===== config.mk =====
export PLATFORM = ihp-sg13g2
export DESIGN_NAME = egg_hash_engine
export DESIGN_NICKNAME = d
export VERILOG_FILES = /design/src/rtl/egg_hash_engine.sv
export SDC_FILE = /design/constraint.sdc
export NUM_CORES = 2
export LEC_CHECK = 0
export CORE_UTILIZATION = 50
export DETAILED_ROUTE_END_ITERATION = 12
export DONT_BUFFER_PORTS = 1
export PLACE_DENSITY = 0.69
export SKIP_LAST_GASP = 1
export SLEW_MARGIN = 15
export SYNTH_ARGS = -nofsm -noshare
export SYNTH_HDL_FRONTEND = slang
export SYNTH_SLANG_ARGS = --single-unit

===== constraint.sdc =====
create_clock -name clk -period 6.6 [get_ports clk]
set_clock_uncertainty 0.1 [all_clocks]
set_input_delay 0.33 -clock clk [delete_from_list [all_inputs] [get_ports clk]]
set_output_delay 0.33 -clock clk [all_outputs]
set_load 0.01 [all_outputs]

===== src/rtl/egg_hash_engine.sv =====
// Multi-round iterative hash engine with valid/ready handshakes on job input and result output.
// Round function is XOR-fold (mode 0) or rotate-add (mode 1) over HASH_W-wide header chunks.
module egg_hash_engine #(
  parameter int                DATA_W = 512,
  parameter int                HASH_W = 256,
  parameter int                ROUNDS = 64,
  parameter int                ROT    = 5,
  parameter logic [HASH_W-1:0] IV     = '0,
  localparam int               RW     = $clog2(ROUNDS + 1)
) (
  input  logic              clk,
  input  logic              rst,
  input  logic              in_valid,
  output logic              in_ready,
  input  logic [DATA_W-1:0] header,
  input  logic              mode,
  output logic              out_valid,
  input  logic              out_ready,
  output logic [HASH_W-1:0] gold_hash,
  output logic              busy,
  output logic [RW-1:0]     round,
  output logic [15:0]       jobs_done
);

  // state | meaning
  // IDLE  | waiting for a job, in_ready high
  // RUN   | one round per edge, busy high
  // DONE  | result held on gold_hash until out_ready

  localparam int NCH = DATA_W / HASH_W;

  if (DATA_W % HASH_W != 0) begin : g_bad_width
    $error("egg_hash_engine: DATA_W must be a multiple of HASH_W");
  end
  if (ROUNDS < 1) begin : g_bad_rounds
    $error("egg_hash_engine: ROUNDS must be at least 1");
  end
  if (ROT < 0 || ROT >= HASH_W) begin : g_bad_rot
    $error("egg_hash_engine: ROT must lie in [0, HASH_W)");
  end

  typedef enum logic [1:0] {
    S_IDLE = 2'd0,
    S_RUN  = 2'd1,
    S_DONE = 2'd2
  } state_t;

  state_t              state_q, state_d;
  logic [HASH_W-1:0]   s_q, s_d;
  logic [DATA_W-1:0]   hdr_q, hdr_d;
  logic                mode_q, mode_d;
  logic [RW-1:0]       round_q, round_d;
  logic [HASH_W-1:0]   gold_q, gold_d;
  logic [15:0]         jobs_q, jobs_d;

  int                  chunk_sel;
  logic [HASH_W-1:0]   w_chunk;
  logic [HASH_W-1:0]   s_rot;
  logic [HASH_W-1:0]   s_mixed;

  // Constant-index loop keeps the chunk mux free of variable part-selects.
  always_comb begin
    chunk_sel = int'(round_q) % NCH;
    w_chunk   = '0;
    for (int c = 0; c < NCH; c++) begin
      if (chunk_sel == c) w_chunk = hdr_q[c*HASH_W +: HASH_W];
    end
    s_rot   = (s_q << ROT) | (s_q >> (HASH_W - ROT));
    s_mixed = mode_q ? (s_rot + w_chunk + HASH_W'(round_q)) : (s_q ^ w_chunk);
  end

  always_comb begin
    state_d = state_q;
    s_d     = s_q;
    hdr_d   = hdr_q;
    mode_d  = mode_q;
    round_d = round_q;
    gold_d  = gold_q;
    jobs_d  = jobs_q;
    case (state_q)
      S_IDLE: begin
        if (in_valid) begin
          hdr_d   = header;
          mode_d  = mode;
          s_d     = IV;
          round_d = '0;
          state_d = S_RUN;
        end
      end
      S_RUN: begin
        s_d     = s_mixed;
        round_d = round_q + RW'(1);
        if (round_q == RW'(ROUNDS - 1)) begin
          gold_d  = s_mixed;
          round_d = RW'(ROUNDS);
          state_d = S_DONE;
        end
      end
      S_DONE: begin
        if (out_ready) begin
          jobs_d  = jobs_q + 16'd1;
          round_d = '0;
          state_d = S_IDLE;
        end
      end
      default: state_d = S_IDLE;
    endcase
  end

  always_ff @(posedge clk) begin
    if (rst) begin
      state_q <= S_IDLE;
      s_q     <= '0;
      hdr_q   <= '0;
      mode_q  <= 1'b0;
      round_q <= '0;
      gold_q  <= '0;
      jobs_q  <= '0;
    end else begin
      state_q <= state_d;
      s_q     <= s_d;
      hdr_q   <= hdr_d;
      mode_q  <= mode_d;
      round_q <= round_d;
      gold_q  <= gold_d;
      jobs_q  <= jobs_d;
    end
  end

  assign in_ready  = (state_q == S_IDLE);
  assign busy      = (state_q == S_RUN);
  assign out_valid = (state_q == S_DONE);
  assign gold_hash = gold_q;
  assign round     = round_q;
  assign jobs_done = jobs_q;

endmodule


==> metrics.csv <==
stage;metric;value;unit
clocking;Post CTS Setup Buffer Count;0;
place;dpl cells;12200;
global_routing;vias in the first global route;81300;
place;DP Wirelength;342000;um
place;routability cong.;0.599;
floorplan;I/O pins;799;
global_routing;first-pass GRT wire length;620000;um
setup_path;WP data arrival;6.37;ns
min_path;Hold Crit Class;in2reg;
run_status;failing checks;max-fanout violations;
sta;Fmax achieved;0.163;GHz
finish;# diodes;0;
routing;drt total wl;428000;um
power_and_ir_drop;power density cells;101;mW/mm^2
setup_path;nature of the critical path endpoint;register;
power_and_ir_drop;Clk pwr share;35.7;%
global_routing;largest net degree at the start of global routing;71;
routing;routed length per instance;33.0;um
power_and_ir_drop;leak pwr;9470;nW
routing;DR DRC count;0;
global_routing;gr usage total;15.0;%
power_and_ir_drop;part of the power in registers;51.8;%
clocking;H-tree depth;5;
setup_path;Setup crit start kind;register;
place;I/O Buffers;0;
sta;setup_tns;0;ns
routing;Final ANT Viol Nets;0;
power_and_ir_drop;combinational share of power;12.5;%
power_and_ir_drop;P_int;13.9;mW
synth;synth warn;1;
finish;Layout Nets;13500;
synth;mean area per synthesized cell;13.1;um^2
floorplan;# rows;147;
floorplan;Die Wd;594;um
routing;initial drt markers;7024;
synth;cell count after synthesis;11900;
floorplan;Die Height;594;um
sta;Max Slew Vio Count;0;
clocking;Sink Count;1050;
clocking;Max Buffers Root-to-Sink;4;
routing;via/cell ratio;6.60;
run;max_cap viols;0;
floorplan;core box area;0.310;mm^2
finish;most frequent cells in the layout;nand2_1 (2107), a21oi_1 (1487), dfrbpq_1 (1050), tiehi (1050), nor2_1 (990);
clocking;CTS Buf Count;181;
clocking;Clock Latency Late Sink;0.45;ns
clocking;CTS root buf;buf_16;
clocking;register clock-pin slew on the reported worst setup and hold paths;0.03;ns
clocking;CTS tree;done;
sta;fin crit share;93.2;%
floorplan;tap cells;0;
synth;ys flop type;dfrbpq_1;
synth;synthesized area;0.156;mm^2
synth;Yosys reg bits;1050;
sta;final hold violation count;0;
sta;endpoints failing setup;0;
global_routing;GR Overflow Total;0;
setup_path;crit path max fanout;8;
run_status;status;finished, violations left;
routing;Vias;85600;
sta;RSZ-0062 raised after global routing;no;
setup_path;critical path class;reg2reg;
floorplan;Initial Util;50.4;%
synth;Cell variety after synth;41;
finish;Cell Count, Final, Fillers Out;13000;
sta;Tmin final;6.15;ns
sta;Slew @ Worst Pin;0.752;ns
finish;Area growth, synth to finish;10.8;%
finish;Fill cells;17200;
routing;drt pass-1 iters;5;
finish;most common cell after layout, fill and taps aside;nand2_1;
synth;sequential fraction of the synthesis area;32.9;%
power_and_ir_drop;Net Sw Frac;20.9;%
floorplan;Die Footprint;0.353;mm^2
finish;layout cell share with drive strength beyond 1;2.03;%
power_and_ir_drop;maximum vdd drop;9.37;mV
sta;Rel. slew slack;70.0;%
setup_path;Worst Path Required;6.81;ns
global_routing;initial antenna violation count;3;
sta;max-fanout violation count;1;
power_and_ir_drop;Psw;3.67;mW
## power by group through the flow
stage / sequential [mW] / combinational (mW) / clock (mW)
2_1_floorplan: 9.04 / 1.65 / 0
3_3_place_gp: 9.14 / 1.86 / 0
3_5_place_dp: 9.15 / 1.92 / 0
4_1_cts: 9.08 / 2.14 / 6.26
5_1_grt: 9.10 / 2.39 / 6.53
6_report: 9.08 / 2.20 / 6.27
## cell families after synthesis
group                  share of synthesized area, %
AO/OA/AOI/OAI                                  18.1
XOR/XNOR                                       9.59
buffers and inverters                          9.91
AND/OR/NAND/NOR                                24.1
multiplexers                                   5.41
flip-flops                                     32.9
other                                       0.00464
## final cells by class
class,count,area [um^2],area share [%]
multi-input cells,9055,89500,51.6
flip-flops and latches,1050,51400,29.7
repair buffers,1383,15000,8.67
clock buffers,186,8440,4.87
tie cells,1050,7620,4.40
inverters,238,1300,0.748
clock inverters,1,5.44,0.00314
## final timing paths
check,startpoint,endpoint,slack [ns],cells past startpoint
worst min-delay path,rst,s_q[153],0.14,3
worst max-delay path,round[0],gold_hash[239],0.45,25
worst min register to register,hdr_q[25],hdr_q[25],0.20,2
worst max register to register,round[0],gold_hash[239],0.45,25
## flip-flops by register name (all words and copies together) (netlist names)
register	flops
mode_q	1
jobs_done	16
state_q	2
hdr_q	512
gold_hash	256
s_q	256
round	7
## what timing repair did
| action | 4_1_cts | 5_1_grt |
|---|---|---|
| endpoints found under the setup margin | 0 | 0 |
| hold endpoints to repair | 540 | 0 |
| hold buffers | 542 | 0 |
| gates resized for setup | 0 | 0 |
## layer usage
| metal | routed length [um] | global-route usage [%] | vias to the layer above |
|---|---|---|---|
| Metal5 | 1010 | 0.00764 | - |
| Metal4 | 36900 | 2.02 | 86 |
| Metal3 | 187000 | 23.7 | 4026 |
| Metal2 | 203000 | 35.4 | 40300 |
| Metal1 | - | - | 41200 |
## per-stage QoR
| step | worst slack, ns | total power, mW | hold slack (ns) | util (%) | instance area (um^2) |
|---|---|---|---|---|---|
| 5_1_grt | 0.102 | 18.0 | 0.0565 | 55.8 | 173000 |
| 6_report | 0.447 | 17.6 | 0.137 | 55.8 | 173000 |
| 2_1_floorplan | 3.03 | 10.7 | 0.176 | - | 164000 |
| 3_3_place_gp | 0.623 | 11.0 | 0.185 | 49.9 | 155000 |
| 3_5_place_dp | 0.567 | 11.1 | 0.187 | 50.2 | 156000 |
| 4_1_cts | 0.527 | 17.5 | 0.0245 | 55.8 | 173000 |
## cells in the mapped netlist (2+ instances only)
cell type	count	share of area, %
or3_1	32	0.26
o21ai_1	874	5.1
nor3_1	166	0.96
buf_4	127	1.2
xnor2_1	731	6.8
dfrbpq_1	1050	33
nand3b_1	34	0.28
buf_8	46	0.69
buf_1	1102	5.1
nand2b_1	136	0.79
a22oi_1	237	1.6
and2_1	312	1.8
nor2_2	6	0.042
xor2_1	302	2.8
inv_1	238	0.83
and4_1	23	0.21
a221oi_1	81	0.75
nand4_1	85	0.59
mux2_1	464	5.4
nor3_2	8	0.084
a21oi_1	1487	8.6
nor2b_2	2	0.016
or2_1	162	0.94
and3_1	70	0.57
nand3_1	248	1.4
nor4_1	98	0.68
nand2_1	2107	9.8
or4_1	13	0.12
a21o_2	2	0.019
nor2_1	990	4.6
nor2b_1	122	0.71
a21o_1	212	1.7
buf_16	15	0.44
buf_2	285	1.7
nor4_2	13	0.18
a21oi_2	30	0.28
mux2_2	2	0.026
nand2_2	5	0.035
## critical path, cell delays in order, from the launching register on
cell,delay (ns)
dfrbpq_1,0.45
buf_4,0.24
buf_1,0.16
buf_1,0.19
mux2_1,0.27
buf_1,0.16
xnor2_1,0.22
nor3_1,0.18
a21oi_2,0.09
nor2_1,0.16
nand4_1,0.45
nor4_1,0.44
o21ai_1,0.24
nand4_1,0.32
a21o_2,0.24
a221oi_1,0.14
o21ai_1,0.41
a221oi_1,0.27
o21ai_1,0.37
a21oi_2,0.15
o21ai_1,0.14
a21oi_2,0.11
o21ai_1,0.17
a21oi_2,0.09
xor2_1,0.12
a221oi_1,0.13
(Power assumes the default switching activity.)
